**config.mk**
```make
export PLATFORM = asap7
export DESIGN_NAME = relu_scheduler
export DESIGN_NICKNAME = d
export VERILOG_FILES = /design/src/rtl/relu_scheduler.sv
export SDC_FILE = /design/constraint.sdc
export NUM_CORES = 1
export LEC_CHECK = 0
export BUFFER_PORTS_ARGS = -buffer_cell BUFx2_ASAP7_75t_R
export CORE_ASPECT_RATIO = 1.1
export CORE_MARGIN = 2
export CORE_UTILIZATION = 59
export CORNER = BC
export CTS_BUF_LIST = BUFx16f_ASAP7_75t_R
export DETAILED_ROUTE_END_ITERATION = 6
export PLACE_DENSITY = 0.91
export SYNTH_ARGS = -nofsm -noshare
export SYNTH_HDL_FRONTEND = slang
export SYNTH_SLANG_ARGS = --single-unit
```
**constraint.sdc**
```tcl
# times in ps, capacitances in fF
create_clock -name clk -period 938 [get_ports clk]
set_clock_uncertainty 10 [all_clocks]
set_input_delay 187.6 -clock clk [delete_from_list [all_inputs] [get_ports clk]]
set_output_delay 187.6 -clock clk [all_outputs]
set_load 3 [all_outputs]
```
**src/rtl/relu_scheduler.sv**
```systemverilog
// Leaky-ReLU sequencer: streams a SIZE x SIZE matrix through a 1-cycle read port and writes activations.
// Optional RELU_MODE_EN adds relu_mode input selecting plain ReLU (1) or leaky ReLU (0).
module relu_scheduler #(
  parameter int WIDTH    = 16,
  parameter int SIZE     = 10,
  parameter int ADDR_W   = 8,
  parameter int LEAK_DIV = 10
) (
  input  logic              clk,
  input  logic              rst,
  input  logic              start,
  input  logic [ADDR_W-1:0] src_base,
  input  logic [ADDR_W-1:0] dst_base,
  input  logic              hold,
`ifdef RELU_MODE_EN
  input  logic              relu_mode,
`endif
  output logic              rd_en,
  output logic [ADDR_W-1:0] rd_addr,
  input  logic [WIDTH-1:0]  rd_data,
  output logic              wr_en,
  output logic [ADDR_W-1:0] wr_addr,
  output logic [WIDTH-1:0]  wr_data,
  output logic              busy,
  output logic              done
);

  localparam int NUM   = SIZE * SIZE;
  localparam int IDX_W = $clog2(NUM + 1);
  localparam logic signed [WIDTH-1:0] DIV = WIDTH'(LEAK_DIV);

  typedef enum logic [1:0] {IDLE, ISSUE, DRAIN, FIN} state_t;

  state_t              state_q, state_d;
  logic [IDX_W-1:0]    idx_q, idx_d;
  logic [ADDR_W-1:0]   src_q, src_d;
  logic [ADDR_W-1:0]   dst_q, dst_d;
  logic                s1_valid_q, s1_valid_d;
  logic [ADDR_W-1:0]   s1_addr_q, s1_addr_d;
  logic                wr_en_q, wr_en_d;
  logic [ADDR_W-1:0]   wr_addr_q, wr_addr_d;
  logic [WIDTH-1:0]    wr_data_q, wr_data_d;
`ifdef RELU_MODE_EN
  logic                mode_q, mode_d;
`endif

  logic                     issue;
  logic signed [WIDTH-1:0]  x;
  logic signed [WIDTH-1:0]  act;

  // Signed division truncates toward zero, matching the required rounding.
  always_comb begin
    x   = $signed(rd_data);
    act = x;
    if (x < 0) begin
      act = x / DIV;
`ifdef RELU_MODE_EN
      if (mode_q) act = '0;
`endif
    end
  end

  always_comb begin
    state_d    = state_q;
    idx_d      = idx_q;
    src_d      = src_q;
    dst_d      = dst_q;
`ifdef RELU_MODE_EN
    mode_d     = mode_q;
`endif
    issue      = (state_q == ISSUE) && !hold;

    case (state_q)
      IDLE: begin
        if (start) begin
          src_d   = src_base;
          dst_d   = dst_base;
          idx_d   = '0;
`ifdef RELU_MODE_EN
          mode_d  = relu_mode;
`endif
          state_d = ISSUE;
        end
      end
      ISSUE: begin
        if (!hold) begin
          idx_d = idx_q + IDX_W'(1);
          if (idx_q == IDX_W'(NUM - 1)) state_d = DRAIN;
        end
      end
      // Leave DRAIN once stage 1 is empty: the final write then sits in stage 2,
      // so FIN (done) lands in the cycle right after that write.
      DRAIN: begin
        if (!s1_valid_q) state_d = FIN;
      end
      FIN: state_d = IDLE;
      default: state_d = IDLE;
    endcase

    s1_valid_d = issue;
    s1_addr_d  = dst_q + ADDR_W'(idx_q);
    wr_en_d    = s1_valid_q;
    wr_addr_d  = s1_valid_q ? s1_addr_q : '0;
    wr_data_d  = s1_valid_q ? act : '0;
  end

  always_ff @(posedge clk or negedge rst) begin
    if (!rst) begin
      state_q    <= IDLE;
      idx_q      <= '0;
      src_q      <= '0;
      dst_q      <= '0;
`ifdef RELU_MODE_EN
      mode_q     <= 1'b0;
`endif
      s1_valid_q <= 1'b0;
      s1_addr_q  <= '0;
      wr_en_q    <= 1'b0;
      wr_addr_q  <= '0;
      wr_data_q  <= '0;
    end else begin
      state_q    <= state_d;
      idx_q      <= idx_d;
      src_q      <= src_d;
      dst_q      <= dst_d;
`ifdef RELU_MODE_EN
      mode_q     <= mode_d;
`endif
      s1_valid_q <= s1_valid_d;
      s1_addr_q  <= s1_addr_d;
      wr_en_q    <= wr_en_d;
      wr_addr_q  <= wr_addr_d;
      wr_data_q  <= wr_data_d;
    end
  end

  assign rd_en   = issue;
  assign rd_addr = issue ? (src_q + ADDR_W'(idx_q)) : '0;
  assign wr_en   = wr_en_q;
  assign wr_addr = wr_addr_q;
  assign wr_data = wr_data_q;
  assign busy    = (state_q == ISSUE) || (state_q == DRAIN);
  assign done    = (state_q == FIN);

endmodule
```
==> results of run 1 <==
[final cells by class]
| class | count | area, um2 |
|---|---|---|
| Clock buffer | 9 | 2.89 |
| Fill cell | 551 | 35.3 |
| Tie cell | 59 | 2.58 |
| Clock inverter | 6 | 0.408 |
| Inverter | 63 | 2.76 |
| Tap cell | 84 | 2.45 |
| Multi-Input combinational cell | 390 | 44.2 |
| Sequential cell | 59 | 22.4 |
| Timing Repair Buffer | 72 | 5.26 |
[critical path: stages]
cell,delay (ps)
BUFx2,17
OR5x1,62
OR4x1,39
AO221x1,45
AND2x4,28
AO32x1,23
OR3x2,29
AND3x2,17
OR5x2,45
AO21x2,24
OA211x2,29
AOI22x1,13
AND2x2,24
XNOR2x2,33
AOI21x1,15
AO21x2,19
AOI211x1,40
OA211x2,48
OR4x1,35
NAND2x1,10
OA211x2,21
[per-stage QoR]
stage	cell area (um2)	total power [mW]	std cells	hold slack [ps]
floorplan	73.8	0.486	594	22.6
global placement	79.6	0.530	727	22.8
detailed placement	79.6	0.538	727	23.4
CTS	82.9	0.674	742	23.7
global route	82.9	0.695	742	24.2
finish	82.9	0.674	742	23.6
[cells in the mapped netlist, types with 11 or more instances]
cell type    instances
AOI21x1             11
NAND2x1             22
OA21x2              32
XNOR2x2             27
BUFx2               19
NOR2x1              39
OR4x1               12
XOR2x2              16
FAx1                12
AND3x1              24
OR3x1               16
INVx1               63
DFFASRHQNx1         59
AO21x1              33
OR2x2               14
AND2x2              46
[kinds of logic after synthesis]
group / count (synthesis) / share of synthesized area
and+or+nand+nor: 211 / 0.283
AOI/OAI and AO/OA: 121 / 0.200
buffers and inverters: 86 / 0.0655
DFF: 59 / 0.314
xor gates and xnor gates: 43 / 0.0968
adders and majority gates: 15 / 0.0399
other: 1 / 0.000614
[worst min path at each step]
stage / from / end / slack, ps / cells past startpoint
finish: s1_addr_q[5] / wr_addr[5] / 24 / 1
global route: s1_addr_q[2] / wr_addr[2] / 24 / 1
CTS: s1_addr_q[0] / wr_addr[0] / 24 / 1
detailed placement: s1_addr_q[0] / wr_addr[0] / 23 / 1
global placement: s1_addr_q[0] / wr_addr[0] / 23 / 1
floorplan: s1_addr_q[0] / wr_addr[0] / 23 / 1
[routing by layer]
metal | global-route usage | wire length [um] | vias up
M7 | 0 | 0 | -
M4 | 0.0237 | 142 | 48
M1 | - | - | 1971
M5 | 0.0198 | 45 | 0
M2 | 0.165 | 483 | 2877
M3 | 0.167 | 767 | 342
M6 | 0 | 0 | 0
[registers in the layout (all words and copies together) (netlist names)]
name and cells:
wr_data 16, dst_q 8, s1_addr_q 8, src_q 8, wr_addr 8, idx_q 7
state_q 2, s1_valid_q 1, wr_en 1
[layout by cell type (no fill, tap or decap), types with 5 or more instances in the layout]
| cell | count |
|---|---|
| BUFx2 | 71 |
| INVx1 | 63 |
| DFFASRHQNx1 | 59 |
| TIEHIx1 | 59 |
| AND2x2 | 46 |
| NOR2x1 | 39 |
| AO21x1 | 33 |
| OA21x2 | 32 |
| XNOR2x2 | 27 |
| AND3x1 | 24 |
| NAND2x1 | 22 |
| XOR2x2 | 16 |
| OR3x1 | 16 |
| OR2x2 | 14 |
| OR4x1 | 12 |
| FAx1 | 12 |
| AOI21x1 | 11 |
| OA211x2 | 10 |
| BUFx16f | 9 |
| AND4x1 | 8 |
| OAI21x1 | 7 |
| AO221x1 | 6 |
| OA31x2 | 5 |
[power by group through the flow]
stage / Combinational (mW) / Sequential [mW] / Clock [mW]
finish: 0.372 / 0.166 / 0.135
global route: 0.387 / 0.168 / 0.139
CTS: 0.372 / 0.166 / 0.136
detailed placement: 0.371 / 0.167 / 0
global placement: 0.363 / 0.167 / 0
floorplan: 0.327 / 0.159 / 0
==> summary.md, run 1 <==
| Metric | Value |
|---|---|
| Die width | `around 14 um` |
| Internal power | `around 400 uW` |
| RSZ-0062 raised after global routing | `no` |
| Routability cong. | `0.572` |
| Net Switching | `267 uW` |
| Max Fanout on Critical Path | `11` |
| Commonest register cell after synthesis | `DFFASRHQNx1` |
| Sw Share | `0.396` |
| Worst EP arrival | `816 ps` |
| First-pass detailed-route iteration total | `4` |
| GRT Total Usage | `0.0777` |
| Cts hold-fix bufs | `0` |
| Tmin final | `805 ps` |
| Iteration-0 DRC Markers | `~150` |
| MaxCap Viol Count | `0` |
| Max-slew violation count | `0` |
| Final Hold Vio Count | `0` |
| Final Cycle Share | `0.858` |
| Chip height | `15.5 um` |
| Final setup viols | `0` |
| Crit Reg-Reg Startpoint | `idx_q[0]` |
| Hold WC Path Type | `reg -> reg` |
| Die Area | `225 um2` |
| Syn Area/Cell | `0.133 um2` |
| CTS tree | `built` |
| FP Rows | `between 40 and 50` |
| Largest net degree at the start of global routing | `60` |
| Fmax achieved | `between 1 and 1.5 GHz` |
| Power Density | `approximately 8000 mW/mm2` |
| Synthesized area | `around 70 um2` |
| Worst setup margin | `133 ps` |
| Pre-CTS setup slack | `109 ps` |
| Cells after Synth | `~540` |
| Worst setup EP type | `flip-flop` |
| P&R area growth vs syn | `16.3%` |
| Startpoint types | `input pin` |
| Setup TNS | `0 ps` |
| Vias in the first global route | `4940` |
| Core area | `118 um2` |
| Worst setup path end | `wr_data[0]` |
| Post-DRT Antenna Nets | `0` |
| Worst slew pin tran | `194 ps` |
| Final net count | `around 700` |
| Fraction of layout cells with a size suffix above 1 | `0.394` |
| Vias post-DR | `5238` |
| Post-synth cell types | `48` |
| H-tree levels | `3` |
| R2R setup slack | `between 600 and 700 ps` |
| Clock Power Share | `0.201` |
| Diode count | `0` |
| Via density | `7.06` |
| Routed WL | `about 1.4 mm` |
| Global-route wire length before repair | `2.37 mm` |
| Critical Path RT | `about 950 ps` |
| PostCTS Resize Cnt | `0` |
| Clk Latency, worst-skew pair | `about 37 ps` |
| Final Core Density | `0.701` |
| Starting density of the core | `0.603` |
| Clk buf depth | `2` |
| Reg2reg end | `s1_addr_q[7]` |
| CP startpoint | `rd_data[2]` |
| Area leader, netlist | `DFFASRHQNx1` |
| Logic pwr share | `0.552` |
| Status | `complete, no violations` |
| Root Buffer | `BUFx16f` |
| Seq pwr share | `0.247` |
| Share of the synthesized area in the top cell type | `0.314` |
| Clock slew at reported path FFs | `8 ps` |
| Number of clock sinks | `59` |
| GR Overflow Total | `0` |
| Cts bufs inserted | `9` |
| Async set or reset register ratio after synthesis | `1.00` |
| Setup CP Type | `in -> reg` |
| Drc violations | `0` |
| Postcts setup bufs | `0` |
| Buffers on Ports | `71` |
| Synth warn | `1` |
| Ports | `72` |
| Top post-synthesis cells by area | `DFFASRHQNx1 (31%), XNOR2x2 (6.1%), AND2x2 (5.6%)` |
| Peak supply drop | `between 3000 and 4000 uV` |
| Post-synthesis register bit count | `59` |
| R2R depth | `12` |
| Slew headroom | `0.394` |
| Detail Placement HPWL | `around 1.2 mm` |
| Register area share after synthesis | `0.314` |
| Routed len/inst | `1.94 um` |
| Lkg Pwr | `47.0 nW` |
Note: power is estimated with default switching activity, not from simulation.
==> run 2, diff against run 1 <==
--- a/config.mk
+++ b/config.mk
@@ -5,9 +5,9 @@
 export SDC_FILE = /design/constraint.sdc
 export NUM_CORES = 1
 export LEC_CHECK = 0
-export BUFFER_PORTS_ARGS = -buffer_cell BUFx2_ASAP7_75t_R
+export BUFFER_PORTS_ARGS = -buffer_cell BUFx4_ASAP7_75t_R
 export CORE_ASPECT_RATIO = 1.1
-export CORE_MARGIN = 2
+export CORE_MARGIN = 1.2
 export CORE_UTILIZATION = 59
 export CORNER = BC
 export CTS_BUF_LIST = BUFx16f_ASAP7_75t_R
==> run 2 against run 1 <==
Compared with the run above:
- count of clock-buffer cells in the layout stayed put
- highest routed layer unchanged
- critical endpoint unchanged
- critical path type unchanged
- final area is 2.5% higher
- sequential share of layout area fell by 0.66 points
- largest power group unchanged
==> summary.md, run 2 (synthesized netlist as in run 1, its figures left out) <==
| Metric | Value |
|---|---|
| Cts bufs inserted | `9 (unchanged)` |
| Sw Share | `0.387 (was 0.396)` |
| Hold WC Path Type | `reg -> reg (unchanged)` |
| Chip height | `13.9 um (was 15.5 um)` |
| Most frequent cells in the layout | `BUFx4 (71), INVx1 (63), DFFASRHQNx1 (59), TIEHIx1 (59), AND2x2 (46) (was BUFx2 (71), INVx1 (63), DFFASRHQNx1 (59), TIEHIx1 (59), AND2x2 (46))` |
| Hold path depth | `1 (unchanged)` |
| GRT Total Usage | `0.0963 (was 0.0777)` |
| Reg2reg end | `s1_addr_q[7] (unchanged)` |
| Vias in the first global route | `4914 (was 4940)` |
| Final Cycle Share | `0.856 (was 0.858)` |
| First-pass detailed-route iteration total | `4 (unchanged)` |
| Final setup viols | `0 (unchanged)` |
| Worst slew pin tran | `149 ps (was 194 ps)` |
| Net Switching | `266 uW (was 267 uW)` |
| CTS tree | `built (unchanged)` |
| Clk Latency, worst-skew pair | `36 ps (was 37 ps)` |
| Die Area | `179 um2 (was 225 um2)` |
| Postcts setup bufs | `0 (unchanged)` |
| R2R setup slack | `637 ps (was 641 ps)` |
| Worst EP arrival | `813 ps (was 816 ps)` |
| Detail Placement HPWL | `1.12 mm (was 1.15 mm)` |
| Setup TNS | `0 ps (unchanged)` |
| GR Overflow Total | `0 (unchanged)` |
| Power Density | `8100 mW/mm2 (was 8130 mW/mm2)` |
| Routability cong. | `0.573 (was 0.572)` |
| Max Fanout on Critical Path | `11 (unchanged)` |
| Core area | `118 um2 (unchanged)` |
| R2R depth | `12 (unchanged)` |
| Final Hold Vio Count | `0 (unchanged)` |
| Via density | `7.03 (was 7.06)` |
| Clock Power Share | `0.196 (was 0.201)` |
| Startpoint types | `input pin (unchanged)` |
| Buffers on Ports | `71 (unchanged)` |
| Hold wc startpoint | `s1_addr_q[0] (was s1_addr_q[5])` |
| Root Buffer | `BUFx16f (unchanged)` |
| Pre-CTS setup slack | `108 ps (was 109 ps)` |
| PostCTS Resize Cnt | `0 (unchanged)` |
| Seq pwr share | `0.241 (was 0.247)` |
| Global-route wire length before repair | `2.30 mm (was 2.37 mm)` |
| Worst setup EP type | `flip-flop (unchanged)` |
| Iteration-0 DRC Markers | `137 (was 152)` |
| Vias post-DR | `5214 (was 5238)` |
| Lkg Pwr | `49.2 nW (was 47.0 nW)` |
| Fraction of layout cells with a size suffix above 1 | `0.394 (unchanged)` |
| Setup CP Type | `in -> reg (unchanged)` |
| RSZ-0062 raised after global routing | `no (unchanged)` |
| Largest register FFs | `16 (unchanged)` |
| Routed WL | `1.40 mm (was 1.44 mm)` |
| Tmin final | `803 ps (was 805 ps)` |
| Fillers | `546 (was 551)` |
| Max-slew violation count | `0 (unchanged)` |
| Diode count | `0 (unchanged)` |
| Ports | `72 (unchanged)` |
| Final net count | `702 (unchanged)` |
| FP Rows | `42 (unchanged)` |
| Starting density of the core | `0.603 (unchanged)` |
| Critical Path RT | `948 ps (was 949 ps)` |
| P&R area growth vs syn | `19.2% (was 16.3%)` |
| Slew headroom | `0.536 (was 0.394)` |
| Most common cell after layout, fill and taps aside | `BUFx4 (was BUFx2)` |
| Crit Reg-Reg Startpoint | `idx_q[0] (unchanged)` |
| Routed len/inst | `1.88 um (was 1.94 um)` |
| Number of clock sinks | `59 (unchanged)` |
| Cts hold-fix bufs | `0 (unchanged)` |
| Status | `complete, no violations (unchanged)` |
| Peak supply drop | `4520 uV (was 3730 uV)` |
| Drc violations | `0 (unchanged)` |
| Largest net degree at the start of global routing | `60 (unchanged)` |
| Logic pwr share | `0.563 (was 0.552)` |
| Post-DRT Antenna Nets | `0 (unchanged)` |
| Hold EP | `wr_addr[0] (was wr_addr[5])` |
| Worst setup margin | `135 ps (was 133 ps)` |
| Internal power | `422 uW (was 407 uW)` |
| MaxCap Viol Count | `0 (unchanged)` |
| Clock slew at reported path FFs | `8 ps (about the same)` |
| Die width | `12.9 um (was 14.5 um)` |
| Fmax achieved | `1.25 GHz (was 1.24 GHz)` |
| H-tree levels | `3 (unchanged)` |
| Clk buf depth | `2 (unchanged)` |
## run 2: critical path, stage by stage
cell	delay, ps
BUFx4	19
OR5x1	61
OR4x1	39
AOI221x1	41
XNOR2x2	35
AO32x1	21
OR3x2	29
AND3x2	17
OR5x2	45
AO21x2	24
OA211x2	29
AOI22x1	14
AND2x2	25
XNOR2x2	33
AOI21x1	16
AO21x2	20
AOI211x1	38
OA211x2	47
OR4x1	35
NAND2x1	10
OA211x2	21
## run 2: layer usage
metal	routed length [um]	vias to the layer above	track usage
M1	-	1972	-
M2	443	2852	0.204
M3	769	346	0.214
M4	140	44	0.0221
M5	42	0	0.0254
M6	0	0	0
M7	0	-	0
## run 2: worst max path at each step
stage | start | to | slack [ps] | cells after the start
finish | rd_data[2] | wr_data[0] | 135 | 21
global route | rd_data[2] | wr_data[0] | 123 | 21
CTS | rd_data[2] | wr_data[0] | 143 | 21
detailed placement | rd_data[2] | wr_data[0] | 108 | 21
global placement | rd_data[2] | wr_data[0] | 119 | 21
floorplan | rd_data[9] | wr_data[0] | 178 | 23
## run 2: area by class of cell
cell class,instances,area [um2],share of cell area
tie,59,2.58,0.0304
inverter,63,2.76,0.0324
clock inverter,6,0.408,0.00481
multi-input combinational,390,44.2,0.520
tap,84,2.45,0.0288
sequential,59,22.4,0.263
timing repair buffer,72,7.33,0.0863
clock buffer,9,2.89,0.0340
## run 2: power by group through the flow
stage	registers, mW	clock network [mW]	logic [mW]
after floorplan	0.159	0	0.327
after global placement	0.167	0	0.377
after detailed placement	0.168	0	0.386
after CTS	0.166	0.135	0.387
after global routing	0.169	0.138	0.403
final	0.166	0.135	0.388
## run 2: stage by stage
| stage | utilization | hold WS (ps) | instance area [um2] | power (mW) | instances |
|---|---|---|---|---|---|
| 6_report | 0.719 | 21.5 | 85.0 | 0.688 | 742 |
| 4_1_cts | 0.719 | 21.6 | 85.0 | 0.689 | 742 |
| 5_1_grt | 0.719 | 22.7 | 85.0 | 0.710 | 742 |
| 3_5_place_dp | 0.691 | 23.2 | 81.7 | 0.553 | 727 |
| 3_3_place_gp | 0.691 | 22.8 | 81.7 | 0.544 | 727 |
| 2_1_floorplan | - | 22.6 | 73.8 | 0.486 | 594 |
==> run 3, diff against run 2 <==
--- a/config.mk
+++ b/config.mk
@@ -5,14 +5,16 @@
 export SDC_FILE = /design/constraint.sdc
 export NUM_CORES = 1
 export LEC_CHECK = 0
+export ABC_AREA = 1
 export BUFFER_PORTS_ARGS = -buffer_cell BUFx4_ASAP7_75t_R
 export CORE_ASPECT_RATIO = 1.1
 export CORE_MARGIN = 1.2
 export CORE_UTILIZATION = 59
 export CORNER = BC
 export CTS_BUF_LIST = BUFx16f_ASAP7_75t_R
+export CTS_CLUSTER_SIZE = 12
 export DETAILED_ROUTE_END_ITERATION = 6
-export PLACE_DENSITY = 0.91
+export PLACE_DENSITY = 0.9
 export SYNTH_ARGS = -nofsm -noshare
 export SYNTH_HDL_FRONTEND = slang
 export SYNTH_SLANG_ARGS = --single-unit
==> run 3 against run 2 <==
Compared with the run above:
- worst setup slack lost 110 ps
- critical path depth is 23 higher
- sequential cell count unchanged
- global-route usage is 0.37 points lower
- critical endpoint is now wr_data[14]
- highest routed layer unchanged
==> summary.md, run 3 <==
| Metric | Value |
|---|---|
| Via density | `6.17 (was 7.03)` |
| Top layer used by detailed routing | `M5 (unchanged)` |
| Dpl cell area | `85.0 um2 (was 81.7 um2)` |
| Register area share after synthesis | `0.309 (was 0.314)` |
| Post-DRT Antenna Nets | `0 (unchanged)` |
| Final Hold Vio Count | `0 (unchanged)` |
| Detail Placement HPWL | `1.06 mm (was 1.12 mm)` |
| M4 routed WL | `141 um (was 140 um)` |
| R2R depth | `8 (was 12)` |
| Worst EP arrival | `919 ps (was 813 ps)` |
| MaxCap Viol Count | `0 (unchanged)` |
| Startpoint types | `input pin (unchanged)` |
| Chip height | `14.0 um (was 13.9 um)` |
| Critical Path RT | `946 ps (was 948 ps)` |
| Max Fanout on Critical Path | `7 (was 11)` |
| Buffers on Ports | `71 (unchanged)` |
| Starting density of the core | `0.609 (was 0.603)` |
| Fin Hold WS | `23.4 ps (was 21.5 ps)` |
| Top post-synthesis cells by area | `DFFASRHQNx1 (31%), NOR2x1 (8.8%), INVx1 (6.8%) (was DFFASRHQNx1 (31%), XNOR2x2 (6.1%), AND2x2 (5.6%))` |
| Hold path depth | `1 (unchanged)` |
| Crit Reg-Reg Startpoint | `state_q[0] (was idx_q[0])` |
| Routed WL | `1.32 mm (was 1.40 mm)` |
| Share of the synthesized area in the top cell type | `0.309 (was 0.314)` |
| Die Area | `182 um2 (was 179 um2)` |
| Synth top cells by count | `INVx1 (113), NOR2x1 (73), DFFASRHQNx1 (59) (was INVx1 (63), DFFASRHQNx1 (59), AND2x2 (46))` |
| Worst slew pin tran | `237 ps (was 149 ps)` |
| Core area | `119 um2 (was 118 um2)` |
| Cts bufs inserted | `9 (unchanged)` |
| Die width | `13.0 um (was 12.9 um)` |
| Final net count | `772 (was 702)` |
| Fraction of layout cells with a size suffix above 1 | `0.291 (was 0.394)` |
| Cells after Synth | `571 (was 536)` |
| Ports | `72 (unchanged)` |
| H-tree levels | `3 (unchanged)` |
| WL M2 | `427 um (was 443 um)` |
| Max-slew violation count | `0 (unchanged)` |
| Reg2reg end | `idx_q[5] (was s1_addr_q[7])` |
| Clock slew at reported path FFs | `8 ps (about the same)` |
| Routed len/inst | `1.63 um (was 1.88 um)` |
| Tmin final | `911 ps (was 803 ps)` |
| Root Buffer | `BUFx16f (unchanged)` |
| R2R setup slack | `578 ps (was 637 ps)` |
| Routability cong. | `0.568 (was 0.573)` |
| CP peak stage delay | `32 ps (was 61 ps)` |
| CP startpoint | `rd_data[1] (was rd_data[2])` |
| M3 WL | `710 um (was 769 um)` |
| Setup CP Type | `in -> reg (unchanged)` |
| Synth warn | `1 (unchanged)` |
| RSZ-0062 raised after global routing | `yes (was no)` |
| Slew headroom | `0.261 (was 0.536)` |
| Hold WC Path Type | `reg -> reg (unchanged)` |
| Final setup viols | `0 (unchanged)` |
| Largest register FFs | `16 (unchanged)` |
| Clk Latency, worst-skew pair | `38 ps (was 36 ps)` |
| Count leader, synth | `INVx1 (unchanged)` |
| Synthesized area | `72.3 um2 (was 71.3 um2)` |
| Area leader, netlist | `DFFASRHQNx1 (unchanged)` |
| Vias in the first global route | `4841 (was 4914)` |
| CTS tree | `built (unchanged)` |
| P&R area growth vs syn | `23.8% (was 19.2%)` |
| Final Cycle Share | `0.971 (was 0.856)` |
| Worst setup EP type | `flip-flop (unchanged)` |
| First-pass detailed-route iteration total | `4 (unchanged)` |
| Largest net degree at the start of global routing | `60 (unchanged)` |
| Post-synth cell types | `30 (was 48)` |
| Clk buf depth | `2 (unchanged)` |
| Status | `complete, no violations (unchanged)` |
| Global-route wire length before repair | `2.20 mm (was 2.30 mm)` |
| Most frequent cells in the layout | `INVx1 (113), NOR2x1 (73), BUFx4 (71) (was BUFx4 (71), INVx1 (63), DFFASRHQNx1 (59), TIEHIx1 (59), AND2x2 (46))` |
| Iteration-0 DRC Markers | `132 (was 137)` |
| Fillers | `534 (was 546)` |
| GRT Total Usage | `0.0926 (was 0.0963)` |
| Most common cell after layout, fill and taps aside | `INVx1 (was BUFx4)` |
| Async set or reset register ratio after synthesis | `1.00 (unchanged)` |
| Vias post-DR | `5014 (was 5214)` |
| GR Overflow Total | `0 (unchanged)` |
| FP Rows | `42 (unchanged)` |
| Fmax achieved | `1.10 GHz (was 1.25 GHz)` |
| Fin area | `89.5 um2 (was 85.0 um2)` |
| Syn Area/Cell | `0.127 um2 (was 0.133 um2)` |
| Commonest register cell after synthesis | `DFFASRHQNx1 (unchanged)` |
| Worst setup path end | `wr_data[14] (was wr_data[0])` |
| Slowest CP cell | `XOR2x2 (was OR5x1)` |
| Drc violations | `0 (unchanged)` |
| Post-synthesis register bit count | `59 (unchanged)` |
| Number of clock sinks | `59 (unchanged)` |
| Diode count | `0 (unchanged)` |
==> run 3: changes by cell type after synthesis, sizes merged, moves of 13 or more <==
cell / change
NAND2: +36
OR3: -21
NOR2: +47
OA21: -16
AOI21: +20
XOR2: +20
AND2: -34
OAI21: +26
XNOR2: -22
OR2: -13
NAND3: +13
INV: +55
==> run 3: critical path, delay by kind of cell <==
kind,cells,cell delay [ps]
compound gates,10,177
xor+xnor,4,110
simple gates,24,337
buf+inv,6,96
==> run 3: logic make-up after synthesis <==
logic type | Yosys count | synth area share
compound gates | 125 | 0.192
xor+xnor | 41 | 0.0921
fa+ha+maj | 12 | 0.0339
buf+inv | 132 | 0.0877
flops | 59 | 0.309
other cells | 1 | 0.000605
simple gates | 201 | 0.285
==> run 3: how the worst min path moves through the flow <==
stage	to	startpoint	slack, ps
floorplan	wr_addr[0]	s1_addr_q[0]	23
global placement	wr_addr[1]	s1_addr_q[1]	23
detailed placement	wr_addr[1]	s1_addr_q[1]	23
CTS	wr_addr[1]	s1_addr_q[1]	23
global route	wr_addr[1]	s1_addr_q[1]	24
finish	wr_addr[1]	s1_addr_q[1]	23
==> run 3: final cells by class <==
type | instances | area [um2] | area share
multi-input cells | 379 | 43.6 | 0.487
flip-flops and latches | 59 | 22.4 | 0.250
repair buffers | 98 | 9.61 | 0.107
inverters | 118 | 5.23 | 0.0585
clock buffers | 9 | 2.89 | 0.0322
tie cells | 59 | 2.58 | 0.0288
well taps | 84 | 2.45 | 0.0274
clock inverters | 7 | 0.831 | 0.00928
==> run 3: repair_timing <==
item | in CTS | in global routing
setup buffers | 0 | 9
endpoints found under the setup margin | 0 | 8
hold buffers | 0 | 0
resized for setup | 0 | 0
==> run 3: per-layer routing <==
| metal | track usage | vias up |
|---|---|---|
| M3 | 0.199 | 294 |
| M2 | 0.196 | 2688 |
| M6 | 0 | 0 |
| M1 | - | 1974 |
| M7 | 0 | - |
| M4 | 0.0285 | 58 |
| M5 | 0.0260 | 0 |
==> run 3: per-stage QoR <==
step                       util  instances  TNS, ps  worst slack (ps)
after floorplan               -        629        0              13.8
after global placement    0.716        788        0              6.59
after detailed placement  0.716        788    -67.3             -11.0
after CTS                 0.747        804        0              23.2
after global routing      0.754        813   -0.583            -0.379
final                     0.754        813        0              26.9
Power of run 3 is left out: the tool's default activity adds up to more than one toggle a clock period on the data nets, which glitch-free logic cannot reach.
